<file path="config.mk">
export PLATFORM = ihp-sg13g2
export DESIGN_NAME = fifo_rr_arbiter_flat
export DESIGN_NICKNAME = d
export VERILOG_FILES = /design/src/rtl/fifo_rr_arbiter_if.sv /design/src/rtl/fifo_rr_arbiter.sv /design/src/flat_wrapper.sv
export SDC_FILE = /design/constraint.sdc
export NUM_CORES = 1
export LEC_CHECK = 0
export BUFFER_PORTS_ARGS = -buffer_cell sg13g2_buf_2
export CORE_UTILIZATION = 37
export DETAILED_ROUTE_END_ITERATION = 10
export GPL_ROUTABILITY_DRIVEN = 1
export PLACE_DENSITY = 0.75
export SLEW_MARGIN = 20
export SYNTH_ARGS = -nofsm -noshare
export SYNTH_HDL_FRONTEND = slang
export SYNTH_SLANG_ARGS = --single-unit
</file>
<file path="constraint.sdc">
create_clock -name clk -period 2.2 [get_ports clk]
set_input_delay 0.22 -clock clk [delete_from_list [all_inputs] [get_ports clk]]
set_output_delay 0.22 -clock clk [all_outputs]
set_load 0.02 [all_outputs]
</file>
<file path="src/rtl/fifo_rr_arbiter_if.sv">
`default_nettype none
// ============================================================================
// Module   : fifo_rr_arbiter_if
// Purpose  : Handshake bundle between the round-robin arbiter, the input FIFO
//            bank (empty/data/pop) and the output FIFO bank (alm_full/push).
// Revision : 1.0 - initial release
// ============================================================================
interface fifo_rr_arbiter_if #(
   parameter int DATA_W = 10,
   parameter int CNT_W  = 8
);
   logic                  enb;
   logic [3:0]            in_empty;
   logic [4*DATA_W-1:0]   in_data;
   logic [3:0]            out_alm_full;
   logic [3:0]            pop;
   logic [3:0]            push;
   logic [DATA_W-1:0]     data_out;
   logic [4*CNT_W-1:0]    push_cnt;
   logic                  idle;

   // Arbiter side
   modport master (
      input  enb, in_empty, in_data, out_alm_full,
      output pop, push, data_out, push_cnt, idle
   );

   // FIFO banks / controller side
   modport slave (
      output enb, in_empty, in_data, out_alm_full,
      input  pop, push, data_out, push_cnt, idle
   );
endinterface
`default_nettype wire

</file>
<file path="src/rtl/fifo_rr_arbiter.sv">
`default_nettype none
// ============================================================================
// Module   : fifo_rr_arbiter
// Purpose  : Round-robin drain of four input FIFOs, routing each word to one of
//            four output FIFOs selected by the word's two MSBs.
// Revision : 1.0 - initial release
// ============================================================================
module fifo_rr_arbiter #(
   parameter int DATA_W = 10,
   parameter int CNT_W  = 8
) (
   input  wire logic              clk,
   input  wire logic              rst,
   fifo_rr_arbiter_if.master      bus
);

   localparam int c_NUM = 4;

   typedef enum logic [0:0] {
      S_IDLE   = 1'b0,
      S_ACTIVE = 1'b1
   } state_t;

   state_t              r_state;
   logic [1:0]          r_rr_ptr;
   logic                r_pend_vld;
   logic [1:0]          r_pend_src;
   logic [CNT_W-1:0]    r_cnt [c_NUM];

   logic [DATA_W-1:0]   w_word [c_NUM];
   logic                w_can_grant;
   logic                w_gnt_vld;
   logic [1:0]          w_gnt_idx;
   logic [1:0]          w_scan;
   logic                w_route_vld;
   logic [DATA_W-1:0]   w_route_word;
   logic [1:0]          w_dest;

   genvar gi;
   generate
      for (gi = 0; gi < c_NUM; gi++) begin : g_lane
         assign w_word[gi] = bus.in_data[gi*DATA_W +: DATA_W];
         assign bus.push_cnt[gi*CNT_W +: CNT_W] = r_cnt[gi];
      end
   endgenerate

   // Scan from the farthest offset down so the first non-empty FIFO at or
   // after rr_ptr is the one left selected.
   always_comb begin
      w_can_grant = (r_state == S_ACTIVE) && !rst &&
                    !(&bus.in_empty) && !(|bus.out_alm_full);
      w_gnt_vld   = 1'b0;
      w_gnt_idx   = r_rr_ptr;
      w_scan      = 2'd0;
      for (int k = c_NUM - 1; k >= 0; k--) begin
         w_scan = r_rr_ptr + 2'(k);
         if (!bus.in_empty[w_scan]) begin
            w_gnt_vld = w_can_grant;
            w_gnt_idx = w_scan;
         end
      end
   end

   assign bus.pop = w_gnt_vld ? (4'b0001 << w_gnt_idx) : 4'b0000;

   // The popped word appears on the FIFO's registered output one cycle later.
   assign w_route_word = w_word[r_pend_src];
   assign w_dest       = w_route_word[DATA_W-1 -: 2];
   assign w_route_vld  = r_pend_vld && !rst;

   assign bus.push     = w_route_vld ? (4'b0001 << w_dest) : 4'b0000;
   assign bus.data_out = w_route_vld ? w_route_word : '0;
   assign bus.idle     = (r_state == S_IDLE) && !r_pend_vld && (&bus.in_empty);

   always_ff @(posedge clk) begin
      if (rst) begin
         r_state    <= S_IDLE;
         r_rr_ptr   <= 2'd0;
         r_pend_vld <= 1'b0;
         r_pend_src <= 2'd0;
         for (int j = 0; j < c_NUM; j++) begin
            r_cnt[j] <= '0;
         end
      end else begin
         case (r_state)
            S_IDLE:   if (bus.enb)  r_state <= S_ACTIVE;
            S_ACTIVE: if (!bus.enb) r_state <= S_IDLE;
            default:  r_state <= S_IDLE;
         endcase

         r_pend_vld <= w_gnt_vld;
         if (w_gnt_vld) begin
            r_rr_ptr   <= w_gnt_idx + 2'd1;
            r_pend_src <= w_gnt_idx;
         end

         if (w_route_vld) begin
            r_cnt[w_dest] <= r_cnt[w_dest] + 1'b1;
         end
      end
   end

endmodule
`default_nettype wire
</file>
<file path="src/flat_wrapper.sv">
// flat-port wrapper written by rule: the top's interface ports become plain ports
module fifo_rr_arbiter_flat 
#(
   parameter int DATA_W = 10,
   parameter int CNT_W  = 8
)
  (clk, rst, bus_enb, bus_in_empty, bus_in_data, bus_out_alm_full, bus_pop, bus_push, bus_data_out, bus_push_cnt, bus_idle);
  fifo_rr_arbiter_if #(.DATA_W(DATA_W), .CNT_W(CNT_W)) bus_i ();
  input  wire logic clk;
  input  wire logic rst;
  input wire logic [$bits(bus_i.enb)-1:0] bus_enb;
  input wire logic [$bits(bus_i.in_empty)-1:0] bus_in_empty;
  input wire logic [$bits(bus_i.in_data)-1:0] bus_in_data;
  input wire logic [$bits(bus_i.out_alm_full)-1:0] bus_out_alm_full;
  output wire logic [$bits(bus_i.pop)-1:0] bus_pop;
  output wire logic [$bits(bus_i.push)-1:0] bus_push;
  output wire logic [$bits(bus_i.data_out)-1:0] bus_data_out;
  output wire logic [$bits(bus_i.push_cnt)-1:0] bus_push_cnt;
  output wire logic [$bits(bus_i.idle)-1:0] bus_idle;
  assign bus_i.enb = bus_enb;
  assign bus_i.in_empty = bus_in_empty;
  assign bus_i.in_data = bus_in_data;
  assign bus_i.out_alm_full = bus_out_alm_full;
  assign bus_pop = bus_i.pop;
  assign bus_push = bus_i.push;
  assign bus_data_out = bus_i.data_out;
  assign bus_push_cnt = bus_i.push_cnt;
  assign bus_idle = bus_i.idle;
  fifo_rr_arbiter #(.DATA_W(DATA_W), .CNT_W(CNT_W)) u_core (.clk(clk), .rst(rst), .bus(bus_i));
endmodule
</file>
==> metrics.md, run 1 <==
| Metric | Value |
|---|---|
| Run status | finished, final reports clean |
| Total of warnings raised by yosys | 1 |
| IR drop worst, VDD | roughly 5.3 mV |
| Top cell type's share of synthesized area | 44.7% |
| Rel. slew slack | 86.9% |
| TritonCTS Sinks | 38 |
| Number of cells produced by synthesis | between 200 and 250 |
| Area of combinational cells with multiple inputs | 2050 µm² |
| Max-cap violation count | 0 |
| Worst path cell trace | mux4_1 > buf_2 > mux4_1 > nand4_1 > nor3_1 > xnor2_1 > o21ai_1 |
| Highest achievable clock rate | about 530 MHz |
| Simple-gate share of the synthesized area | 19.5% |
| Number of different library cells in the post-synthesis netlist | 28 |
| Initial Util | 38.7% |
| Number of gates resized after cts | 0 |
| DRC violation count after routing | 0 |
| Vias per cell | around 5.6 |
| Worst-path fanout max | 6 |
| Ratio of cells with drive above 1 in the final layout | 29.7% |
| GRT Residual Overflow | 0 |
| Total number of vias | 2,130 |
| Data arrival time of the critical path | just under 2 ns |
| Final Max Tran Viols | 0 |
| Part of the Yosys area used for sequential elements | 44.7% |
| Total number of H-tree levels | 3 |
| Unrepaired setup endpoints after global routing | no |
| Combined global-route utilization of all metal layers | slightly above 7% |
| Antenna cells | 0 |
| Number of well taps | 0 |
| Layout overhead on the synthesized area | 30.3% |
| Worst Setup End Kind | register |
| Half-perimeter wire length of the detailed placement result | 8760 µm |
| HP Class | primary input to register |
| Register cell area after layout | 1860 µm² |
| Leading cell type in the layout, fill and taps excluded | sg13g2_buf_2 |
| Number of buffers created by CTS | 9 |
| Worst reg2reg path startpoint | u_core.r_pend_src[0]$_SDFFE_PP0P_ |
| Top cell type by total area after synthesis | sg13g2_dfrbpq_1 |
| Commonest cells after routing, fill and taps aside | sg13g2_buf_2, sg13g2_dfrbpq_1, sg13g2_tiehi |
| Post-DR wirelength/cell | 27.5 µm |
| Xor and xnor area share after synthesis | between 1.5 and 2% |
| # nets final | approximately 430 |
| # fillers | 669 |
| Via count of the first global-routing pass | between 2,000 and 2,500 |
| Crit. Startpoint | u_core.r_pend_src[0]$_SDFFE_PP0P_ |
| Std-Cell Core Area | 10,800 µm² |
| Complex-gate fraction of the synthesized area | 8.40% |
| Global-route wire length before repair | 15,400 µm |
| Post-synthesis instance area | 4170 µm² |
| Avg Cell Area, Syn | 18.5 µm² |
| Final setup violation count | 0 |
| Antenna viol nets, final | 0 |
| Top cells by area in the synthesized netlist | sg13g2_dfrbpq_1, sg13g2_mux4_1, sg13g2_o21ai_1 |
| Final cell count without fillers | approximately 380 |
| Number of iterations in the first detailed-routing pass | 4 |
| Static Leak | 353 nW |
| Clock-pin slew of the registers on the worst-case setup and hold paths | roughly 0.040 ns |
| Worst path slowest cell | sg13g2_mux4_1 |
| Main combinational cell family by area after synthesis | multiplexers |
| Final-layout setup total negative slack | 0 ns |
| Number of endpoints with negative hold slack in the final report | 0 |
| Top cell by count, worst path | sg13g2_mux4_1 |
| Die width | 141 µm |
| Multiplexer area fraction after synthesis | 19.5% |
| Pins over their fanout limit | 0 |
| Clk Tree Root Cell | sg13g2_buf_4 |
| Crit path kind | register to register |
| Biggest cell delay along the critical path | 0.39 ns |
| Count of hold-fix buffers inserted at cts | 0 |
| I/O Buffers | around 100 |
| Worst slew pin tran | 0.329 ns |
| Final weighted congestion in routability-driven placement | roughly 0.55 |
| Type of origin of the critical path | register |
| CP required | approximately 2.3 ns |
| I/O Pins | between 100 and 150 |
| CTS tree | done |
| Die extent in y | 141 µm |
| # Post-CTS Setup Buffers | 0 |
| Full die area | 19,900 µm² |
| Clk_skew | 0.00494 ns |
| # placed instances | 366 |
| First-iteration detailed-routing DRC count | 162 |
| Maximum number of pins on one net before global-route repair | 9 |
| Clock latency reported for the late side of the worst-skew pair | 0.23 ns |
| Min Tclk post-route | around 1.9 ns |
| Number of antenna violations at the first check in global routing | 0 |
| Site row count | 27 |
| Sum of routed wire length over all layers | 10,400 µm |
| Pwr/cell area | 247 nW/µm² |
| Clock Tree Buf Depth | 2 |
| Synthesis-stage register bit count | 38 |
| Fraction of the cycle the final worst path needs | 86.3% |
| Origin of the worst min-delay path | bus_enb |
[sequential cells by signal, summed over array words and instances, names as in the netlist]
name	cells
u_core.r_cnt	32
u_core.r_pend_src	2
u_core.r_rr_ptr	2
u_core.r_pend_vld	1
u_core.r_state	1
[kinds of logic after synthesis]
kind of cell | count (synthesis)
other cells | 1
compound gates | 38
mux | 25
buf+inv | 24
simple gates | 94
flops | 38
xor+xnor | 5
[path summary, 6_finish.rpt]
kind	slack (ns)	cells after the start	to
hold reg to reg	0.30	2	u_core.r_cnt[3][7]$_DFFE_PP_
hold / removal	0.14	2	u_core.r_state$_SDFF_PP0_
setup / recovery	0.30	7	u_core.r_cnt[1][7]$_SDFFCE_PN0P_
setup reg to reg	0.30	7	u_core.r_cnt[1][7]$_SDFFCE_PN0P_
[per-stage QoR]
| step | utilization (%) | hold WS, ns | worst slack [ns] | cell area (µm²) | power, W |
|---|---|---|---|---|---|
| floorplan | - | 0.310 | 0.604 | 4440 | 0.00100 |
| global placement | 49.1 | 0.294 | 0.392 | 5290 | 0.00104 |
| detailed placement | 49.1 | 0.297 | 0.302 | 5290 | 0.00104 |
| CTS | 50.4 | 0.135 | 0.302 | 5430 | 0.00134 |
| global route | 50.4 | 0.124 | 0.153 | 5430 | 0.00138 |
| finish | 50.4 | 0.139 | 0.301 | 5430 | 0.00134 |
[layer usage]
| metal | vias up | wire [µm] | global-route usage (%) |
|---|---|---|---|
| Metal1 | 1119 | - | - |
| Metal2 | 963 | 5900 | 18.7 |
| Metal3 | 48 | 4150 | 10.5 |
| Metal4 | 0 | 309 | 0.164 |
| Metal5 | - | 0 | 0 |
[where the power goes]
group | internal, W | switching, W
sequential | 0.000934 | 0.000000641
combinational | 0.0000541 | 0.0000399
clock | 0.000152 | 0.000159
[synth_stat cells]
library cell,n
sg13g2_nand3_1,18
sg13g2_inv_1,10
sg13g2_buf_8,3
sg13g2_xnor2_1,4
sg13g2_a21o_1,1
sg13g2_nand3b_1,1
sg13g2_buf_2,1
sg13g2_and2_1,12
sg13g2_tiehi,1
sg13g2_nor2_1,13
sg13g2_xor2_1,1
sg13g2_or3_1,1
sg13g2_nand2_1,22
sg13g2_o21ai_1,27
sg13g2_buf_4,1
sg13g2_buf_16,1
sg13g2_a21oi_1,9
sg13g2_nand2b_1,3
sg13g2_and4_1,1
sg13g2_nor3_1,8
sg13g2_buf_1,8
sg13g2_nand4_1,3
sg13g2_nor2b_1,11
sg13g2_and3_1,1
sg13g2_mux4_1,18
sg13g2_mux2_1,7
sg13g2_a22oi_1,1
sg13g2_dfrbpq_1,38
[layout make-up]
type / instances / share of cell area, %
inverters: 10 / 1.00
multi-input cells: 162 / 37.7
repair buffers: 118 / 19.3
clock inverters: 2 / 0.201
clock buffers: 9 / 2.41
tie cells: 38 / 5.08
flip-flops and latches: 38 / 34.3
[critical path: cells and delay by family (launching register included)]
family | cells | cell delay, ns
AO/OA/AOI/OAI | 1 | 0.13
XOR/XNOR | 1 | 0.17
buffers and inverters | 1 | 0.14
flip-flops | 1 | 0.26
multiplexers | 2 | 0.63
AND/OR/NAND/NOR | 2 | 0.43
No activity file was read; power rests on OpenSTA's default activity.
==> inputs of run 2 (changes only) <==
==> constraint.sdc (replaced) <==
create_clock -name clk -period 1.8 [get_ports clk]
set_input_delay 0.18 -clock clk [delete_from_list [all_inputs] [get_ports clk]]
set_output_delay 0.18 -clock clk [all_outputs]
set_load 0.02 [all_outputs]
==> run 2 against run 1 <==
  * Fmax rose by 11%
  * Combinational power is 28% higher
  * Clock skew decreased by 0.0018 ns
  * Worst hold slack got worse by 0.031 ns
  * Total power increased by 21%
  * Die area unchanged
  * Routed wire length decreased by 1.1%
  * Sequential cell count did not move
  * Sequential share of layout area down 0.67 points
==> metrics.md, run 2 (same netlist as run 1, synthesis figures left out) <==
| Metric | Value |
|---|---|
| Full die area | 19,900 µm² (unchanged) |
| Reg with most FFs | u_core.r_cnt (unchanged) |
| DR WL Metal4 | 190 µm (was 309 µm) |
| Metal2 Routed Length | 5980 µm (was 5900 µm) |
| HP Class | primary input to register (unchanged) |
| # fillers | 649 (was 669) |
| Number of antenna violations at the first check in global routing | 0 (unchanged) |
| Worst path cell trace | mux4_1 > buf_8 > mux4_1 > nand4_1 > buf_1 > xnor2_1 > nand2_1 > o21ai_1 (was mux4_1 > buf_2 > mux4_1 > nand4_1 > nor3_1 > xnor2_1 > o21ai_1) |
| Metal2 demand-to-capacity share in global routing | 18.3% (was 18.7%) |
| Grt peak-use layer | Metal2 (unchanged) |
| Site row count | 27 (unchanged) |
| Type of origin of the critical path | register (unchanged) |
| Number of iterations in the first detailed-routing pass | 4 (unchanged) |
| # nets final | 438 (was 428) |
| Top cell by count, worst path | sg13g2_mux4_1 (unchanged) |
| Total number of vias | 2,108 (was 2,130) |
| Commonest cells after routing, fill and taps aside | sg13g2_buf_2, sg13g2_dfrbpq_1, sg13g2_tiehi (unchanged) |
| Count of cells along the worst register-to-register path | 8 (was 7) |
| Clk Tree Root Cell | sg13g2_buf_4 (unchanged) |
| Final instance area | 5540 µm² (was 5430 µm²) |
| Max-cap violation count | 0 (unchanged) |
| Worst slack, placed | 0.0141 ns (was 0.302 ns) |
| First-iteration detailed-routing DRC count | 138 (was 162) |
| Antenna viol nets, final | 0 (unchanged) |
| CP required | 1.89 ns (was 2.29 ns) |
| Die extent in y | 141 µm (unchanged) |
| I/O Buffers | 101 (unchanged) |
| Clock-pin slew of the registers on the worst-case setup and hold paths | 0.04 ns (about the same) |
| Antenna cells | 0 (unchanged) |
| Initial Util | 38.7% (unchanged) |
| Register-to-register setup slack | 0.09 ns (was 0.30 ns) |
| Largest registers in the final layout | u_core.r_cnt (32), u_core.r_pend_src (2), u_core.r_rr_ptr (2) (unchanged) |
| Final-layout setup total negative slack | 0 ns (unchanged) |
| Number of flip-flops in the largest register | 32 (unchanged) |
| Pins over their fanout limit | 0 (unchanged) |
| Die width | 141 µm (unchanged) |
| Final weighted congestion in routability-driven placement | 0.548 (was 0.550) |
| Worst path slowest cell | sg13g2_mux4_1 (unchanged) |
| Fraction of the cycle the final worst path needs | 95.2% (was 86.3%) |
| Worst Setup End Kind | register (unchanged) |
| Number of buffers created by CTS | 9 (unchanged) |
| GRT Residual Overflow | 0 (unchanged) |
| IR drop worst, VDD | 2.16 mV (was 5.31 mV) |
| Post-DR wirelength/cell | 26.5 µm (was 27.5 µm) |
| Clock latency reported for the late side of the worst-skew pair | 0.22 ns (was 0.23 ns) |
| Biggest cell delay along the critical path | 0.28 ns (was 0.39 ns) |
| Unrepaired setup endpoints after global routing | yes (was no) |
| Via count of the first global-routing pass | 2,187 (was 2,203) |
| Clk_skew | 0.00318 ns (was 0.00494 ns) |
| Vias per cell | 5.45 (was 5.65) |
| Global-route wire length before repair | 15,100 µm (was 15,400 µm) |
| Clock Tree Buf Depth | 2 (unchanged) |
| Final Power | 0.00163 W (was 0.00134 W) |
| TritonCTS Sinks | 38 (unchanged) |
| Terminus of the critical flop-to-flop path | u_core.r_cnt[0][4]$_SDFFCE_PN0P_ (was u_core.r_cnt[1][7]$_SDFFCE_PN0P_) |
| # placed instances | 369 (was 366) |
| Min Tclk post-route | 1.71 ns (was 1.90 ns) |
| Final setup violation count | 0 (unchanged) |
| Worst reg2reg path startpoint | u_core.r_pend_src[0]$_SDFFE_PP0P_ (unchanged) |
| Metal4 global-route usage | 0% (was 0.164%) |
| Worst slew pin tran | 0.323 ns (was 0.329 ns) |
| Ratio of cells with drive above 1 in the final layout | 30.5% (was 29.7%) |
| Metal3 Routed Length | 4060 µm (was 4150 µm) |
| Placed cell area | 5310 µm² (was 5290 µm²) |
| Rel. slew slack | 87.1% (was 86.9%) |
| Sum of routed wire length over all layers | 10,200 µm (was 10,400 µm) |
| Run status | finished, final reports clean (unchanged) |
| Setup ws final | 0.0859 ns (was 0.301 ns) |
| CTS tree | done (unchanged) |
| Data arrival time of the critical path | 1.80 ns (was 1.99 ns) |
| Total number of H-tree levels | 3 (unchanged) |
| Half-perimeter wire length of the detailed placement result | 8690 µm (was 8760 µm) |
| Std-Cell Core Area | 10,800 µm² (unchanged) |
| DRC violation count after routing | 0 (unchanged) |
| Static Leak | 351 nW (was 353 nW) |
| Combined global-route utilization of all metal layers | 6.94% (was 7.10%) |
| Layout overhead on the synthesized area | 32.9% (was 30.3%) |
| Final Max Tran Viols | 0 (unchanged) |
| Pwr/cell area | 294 nW/µm² (was 247 nW/µm²) |
| Highest achievable clock rate | 583 MHz (was 527 MHz) |
| Crit path kind | register to register (unchanged) |
| Number of endpoints with negative hold slack in the final report | 0 (unchanged) |
| Crit. Startpoint | u_core.r_pend_src[0]$_SDFFE_PP0P_ (unchanged) |
| Number of well taps | 0 (unchanged) |
| Final cell count without fillers | 387 (was 377) |
| Worst setup path end | u_core.r_cnt[0][4]$_SDFFCE_PN0P_ (was u_core.r_cnt[1][7]$_SDFFCE_PN0P_) |
| Routing usage on Metal3 | 10.4% (was 10.5%) |
| Maximum number of pins on one net before global-route repair | 9 (unchanged) |
| I/O Pins | 102 (unchanged) |
| Worst-path fanout max | 6 (unchanged) |
| Leading cell type in the layout, fill and taps excluded | sg13g2_buf_2 (unchanged) |
-- run 2: layer usage --
layer	up-vias	part of all wire, %
Metal1	1133	-
Metal2	929	58
Metal3	44	40
Metal4	2	1.9
Metal5	-	0.14
-- run 2: worst min path at each step --
stage,cells after the start,from,endpoint,slack (ns)
4_1_cts,2,bus_enb,u_core.r_state$_SDFF_PP0_,0.1
6_report,2,bus_enb,u_core.r_state$_SDFF_PP0_,0.11
5_1_grt,2,bus_enb,u_core.r_state$_SDFF_PP0_,0.08
2_1_floorplan,1,bus_enb,u_core.r_state$_SDFF_PP0_,0.27
3_3_place_gp,2,u_core.r_cnt[3][4]$_DFFE_PP_,u_core.r_cnt[3][4]$_DFFE_PP_,0.28
3_5_place_dp,2,u_core.r_cnt[3][4]$_DFFE_PP_,u_core.r_cnt[3][4]$_DFFE_PP_,0.30
-- run 2: layout make-up --
| class | instances | area (µm²) | share of cell area (%) |
|---|---|---|---|
| repair buffers | 128 | 1130 | 20.5 |
| inverters | 10 | 54.4 | 0.983 |
| clock buffers | 9 | 131 | 2.36 |
| multi-input cells | 162 | 2070 | 37.4 |
| flip-flops and latches | 38 | 1860 | 33.6 |
| clock inverters | 2 | 10.9 | 0.197 |
| tie cells | 38 | 276 | 4.98 |
-- run 2: worst max-delay path, delay by kind of cell, from the launching register on --
kind            cells  cell delay [ns]
mux                 2             0.51
xor+xnor            1             0.08
compound gates      1             0.13
flops               1             0.24
buf+inv             2             0.23
simple gates        2             0.39
-- run 2: metrics by stage --
stage	util [%]	hold slack, ns
finish	51.4	0.108
global route	51.4	0.0812
CTS	50.5	0.0962
detailed placement	49.2	0.298
global placement	49.2	0.284
floorplan	-	0.270
-- run 2: where the power goes --
part	internal [W]	switching [W]
Clock	0.000186	0.000177
Sequential	0.00114	0.000000784
Combinational	0.0000694	0.0000506
-- run 2: timing repair --
item                                   4_1_cts  5_1_grt
endpoints found under the hold margin        0        0
setup buffers                                0        7
hold buffers                                 0        0
setup endpoints to repair                    0       19
resized for setup                            0        4
==> inputs of run 3 (changes only) <==
--- a/config.mk
+++ b/config.mk
@@ -5,11 +5,12 @@
 export SDC_FILE = /design/constraint.sdc
 export NUM_CORES = 1
 export LEC_CHECK = 0
+export ABC_AREA = 1
 export BUFFER_PORTS_ARGS = -buffer_cell sg13g2_buf_2
 export CORE_UTILIZATION = 37
 export DETAILED_ROUTE_END_ITERATION = 10
 export GPL_ROUTABILITY_DRIVEN = 1
-export PLACE_DENSITY = 0.75
+export PLACE_DENSITY = 0.74
 export SLEW_MARGIN = 20
 export SYNTH_ARGS = -nofsm -noshare
 export SYNTH_HDL_FRONTEND = slang
==> run 3 against run 2 <==
  * First-iteration DRC count increased by 26%
  * Fmax fell by 3.7%
  * Clock skew grew 0.0024 ns
  * Register-to-register slack better by 0.08 ns
  * Total power up 4.9%
  * Area after synthesis is 11% higher
  * Sequential share of layout area shrank 4.0 points
  * Setup slack worse by 0.065 ns
  * Core utilization rose by 0.20 points
  * Count of clock-buffer cells in the layout did not move
  * Cell count is 43% higher
  * Non-clock buffer count grew 20
  * Highest routed layer is now Metal4
==> metrics.md, run 3 <==
| Metric | Value |
|---|---|
| Run status | finished, final reports clean (unchanged) |
| Max-cap violation count | 0 (unchanged) |
| Global-route wire length before repair | 18,100 µm (was 15,100 µm) |
| Worst-case hold slack | 0.103 ns (was 0.108 ns) |
| Number of iterations in the first detailed-routing pass | 4 (unchanged) |
| # nets final | 605 (was 438) |
| Min Tclk post-route | 1.78 ns (was 1.71 ns) |
| Utilization after layout | 51.6% (was 51.4%) |
| End of the worst hold path | u_core.r_state$_SDFF_PP0_ (unchanged) |
| Cell depth of the worst hold path | 2 (unchanged) |
| Clock-pin slew of the registers on the worst-case setup and hold paths | 0.04 ns (about the same) |
| IR drop worst, VDD | 4.84 mV (was 2.16 mV) |
| Clk Tree Root Cell | sg13g2_buf_4 (unchanged) |
| Origin of the worst min-delay path | bus_enb (unchanged) |
| I/O Buffers | 101 (unchanged) |
| Worst path slowest cell | sg13g2_dfrbpq_2 (was sg13g2_mux4_1) |
| CTS tree | done (unchanged) |
| Number of endpoints with negative hold slack in the final report | 0 (unchanged) |
| Unrepaired setup endpoints after global routing | yes (unchanged) |
| Reg with most FFs | u_core.r_cnt (unchanged) |
| Type of origin of the critical path | register (unchanged) |
| Worst reg2reg path startpoint | u_core.r_pend_src[0]$_SDFFE_PP0P_ (unchanged) |
| Register-to-register setup slack | 0.17 ns (was 0.09 ns) |
| Pins over their fanout limit | 0 (unchanged) |
| Part of the Yosys area used for sequential elements | 40.1% (was 44.7%) |
| Pwr/cell area | 271 nW/µm² (was 294 nW/µm²) |
| Std-Cell Core Area | 12,200 µm² (was 10,800 µm²) |
| Commonest cells post-synth | sg13g2_nand2_1, sg13g2_o21ai_1, sg13g2_nand3_1 (was sg13g2_dfrbpq_1, sg13g2_o21ai_1, sg13g2_nand2_1) |
| Synthesis-stage register bit count | 38 (unchanged) |
| Layout overhead on the synthesized area | 35.5% (was 32.9%) |
| Final instance area | 6300 µm² (was 5540 µm²) |
| Clock Tree Buf Depth | 2 (unchanged) |
| Full die area | 21,600 µm² (was 19,900 µm²) |
| Total number of vias | 2,919 (was 2,108) |
| Die width | 147 µm (was 141 µm) |
| Number of well taps | 0 (unchanged) |
| Sum of routed wire length over all layers | 12,200 µm (was 10,200 µm) |
| Final Max Tran Viols | 0 (unchanged) |
| Largest registers in the final layout | u_core.r_cnt (32), u_core.r_pend_src (2), u_core.r_rr_ptr (2) (unchanged) |
| Worst slack, placed | 0.103 ns (was 0.0141 ns) |
| Number of antenna violations at the first check in global routing | 0 (unchanged) |
| Placed cell area | 5950 µm² (was 5310 µm²) |
| First-iteration detailed-routing DRC count | 174 (was 138) |
| Number of buffers created by CTS | 9 (unchanged) |
| Antenna viol nets, final | 0 (unchanged) |
| Rel. slew slack | 83.7% (was 87.1%) |
| Biggest cell delay along the critical path | 0.21 ns (was 0.28 ns) |
| Maximum number of pins on one net before global-route repair | 9 (unchanged) |
| Setup ws final | 0.0209 ns (was 0.0859 ns) |
| Count of cells along the worst register-to-register path | 13 (was 8) |
| HP Class | primary input to register (unchanged) |
| Final Power | 0.00171 W (was 0.00163 W) |
| Area of combinational cells with multiple inputs | 2430 µm² (was 2070 µm²) |
| Number of different library cells in the post-synthesis netlist | 24 (was 28) |
| TritonCTS Sinks | 38 (unchanged) |
| Site row count | 29 (was 27) |
| Cell with the most instances after synthesis | sg13g2_nand2_1 (was sg13g2_dfrbpq_1) |
| Combined global-route utilization of all metal layers | 7.41% (was 6.94%) |
| Top cell type by total area after synthesis | sg13g2_dfrbpq_1 (unchanged) |
| DRC violation count after routing | 0 (unchanged) |
| Clk_skew | 0.00559 ns (was 0.00318 ns) |
| Number of cells produced by synthesis | 372 (was 225) |
| CP required | 1.62 ns (was 1.89 ns) |
| Count of hold-fix buffers inserted at cts | 0 (unchanged) |
| Worst Setup End Kind | output pin (was register) |
| Half-perimeter wire length of the detailed placement result | 10,000 µm (was 8690 µm) |
| Worst path cell trace | buf_8 > nand2_2 > o21ai_1 > nand2_1 > o21ai_1 > nand2_1 > nand2b_1 > nand2_1 > o21ai_1 > nand2_2 > nor2_1 > and2_1 > buf_2 (was mux4_1 > buf_8 > mux4_1 > nand4_1 > buf_1 > xnor2_1 > nand2_1 > o21ai_1) |
| Worst slew pin tran | 0.408 ns (was 0.323 ns) |
| Worst-path fanout max | 8 (was 6) |
| Primary flip-flop cell chosen by synthesis mapping | sg13g2_dfrbpq_1 (unchanged) |
| Leading cell type in the layout, fill and taps excluded | sg13g2_buf_2 (unchanged) |
| Top cell type's share of synthesized area | 40.1% (was 44.7%) |
| Antenna cells | 0 (unchanged) |
| Total number of H-tree levels | 3 (unchanged) |
| Post-synthesis instance area | 4650 µm² (was 4170 µm²) |
| Highest achievable clock rate | 562 MHz (was 583 MHz) |
| Initial Util | 38.1% (was 38.7%) |
| Clock latency reported for the late side of the worst-skew pair | 0.23 ns (was 0.22 ns) |
| Terminus of the critical flop-to-flop path | u_core.r_cnt[0][4]$_SDFFCE_PN0P_ (unchanged) |
| Vias per cell | 5.27 (was 5.45) |
| # fillers | 756 (was 649) |
| Avg Cell Area, Syn | 12.5 µm² (was 18.5 µm²) |
| Via count of the first global-routing pass | 2,893 (was 2,187) |
| Static Leak | 396 nW (was 351 nW) |
| Top cells by area in the synthesized netlist | sg13g2_dfrbpq_1, sg13g2_nand2_1, sg13g2_o21ai_1 (was sg13g2_dfrbpq_1, sg13g2_mux4_1, sg13g2_o21ai_1) |
| Commonest cells after routing, fill and taps aside | sg13g2_buf_2, sg13g2_nand2_1, sg13g2_o21ai_1 (was sg13g2_buf_2, sg13g2_dfrbpq_1, sg13g2_tiehi) |
| Total of warnings raised by yosys | 1 (unchanged) |
| Data arrival time of the critical path | 1.60 ns (was 1.80 ns) |
| Number of flip-flops in the largest register | 32 (unchanged) |
| Die extent in y | 147 µm (was 141 µm) |
| Crit path kind | register to output pin (was register to register) |
| Final weighted congestion in routability-driven placement | 0.518 (was 0.548) |
| Register cell area after layout | 1870 µm² (was 1860 µm²) |
| GRT Residual Overflow | 0 (unchanged) |
| Fraction of the cycle the final worst path needs | 98.8% (was 95.2%) |
| Ratio of cells with drive above 1 in the final layout | 25.1% (was 30.5%) |
| I/O Pins | 102 (unchanged) |
| Post-DR wirelength/cell | 22.0 µm (was 26.5 µm) |
| Final setup violation count | 0 (unchanged) |
## run 3: worst max-delay path: cells and delay by family, from the launching register on
kind,cells,cell delay (ns)
compound gates,3,0.27
buf+inv,2,0.19
flops,1,0.21
simple gates,8,0.69
## run 3: worst max path at each step
stage | startpoint | to | slack (ns) | depth (start not counted)
2_1_floorplan | u_core.r_pend_src[0]$_SDFFE_PP0P_ | u_core.r_cnt[1][7]$_SDFFCE_PN0P_ | 0.21 | 11
3_3_place_gp | u_core.r_pend_src[0]$_SDFFE_PP0P_ | u_core.r_cnt[1][7]$_SDFFCE_PN0P_ | 0.17 | 14
3_5_place_dp | u_core.r_pend_src[0]$_SDFFE_PP0P_ | u_core.r_cnt[3][7]$_DFFE_PP_ | 0.10 | 14
4_1_cts | u_core.r_rr_ptr[0]$_SDFFE_PP0P_ | bus_pop[1] | 0.02 | 12
5_1_grt | u_core.r_rr_ptr[0]$_SDFFE_PP0P_ | bus_pop[2] | -0.12 | 13
6_report | u_core.r_rr_ptr[0]$_SDFFE_PP0P_ | bus_pop[2] | 0.02 | 13
## run 3: final cells by class
| type | instances | area share (%) |
|---|---|---|
| clock buffers | 9 | 2.07 |
| clock inverters | 2 | 0.173 |
| inverters | 38 | 3.57 |
| multi-input cells | 281 | 38.6 |
| flip-flops and latches | 38 | 29.6 |
| tie cells | 38 | 4.38 |
| repair buffers | 148 | 21.6 |
## run 3: where the power goes
group / total, W / switching [W] / internal (W)
Combinational: 0.000176 / 0.0000972 / 0.0000792
Sequential: 0.00115 / 0.00000487 / 0.00115
Clock: 0.000375 / 0.000189 / 0.000186
Total: 0.00171 / 0.000291 / 0.00141
## run 3: routing by layer
| metal | GRT usage, % | vias up | routed length, µm |
|---|---|---|---|
| Metal1 | - | 1569 | - |
| Metal2 | 18.0 | 1288 | 6270 |
| Metal3 | 12.2 | 62 | 5600 |
| Metal4 | 0.0855 | 0 | 331 |
| Metal5 | 0 | - | 0 |
## run 3: through the flow
step / cells / setup TNS, ns
after floorplan: 409 / 0
after global placement: 530 / 0
after detailed placement: 530 / 0
after CTS: 541 / 0
after global routing: 554 / -0.340
final: 554 / 0
## run 3: what timing repair did
| action | CTS | global route |
|---|---|---|
| pin swaps | 0 | 16 |
| cloned | 0 | 0 |
| resized for setup | 2 | 18 |
| setup buffers | 0 | 13 |
| setup endpoints to repair | 4 | 26 |
## run 3: cells by family (layout without fill, tap and decap cells)
logic type	count (synthesis)	in the layout	synth area share, %
XOR/XNOR	2	2	0.625
buffers and inverters	52	197	8.04
AND/OR/NAND/NOR	200	200	35.7
flip-flops	38	38	40.1
AO/OA/AOI/OAI	79	79	15.4
other	1	38	0.156
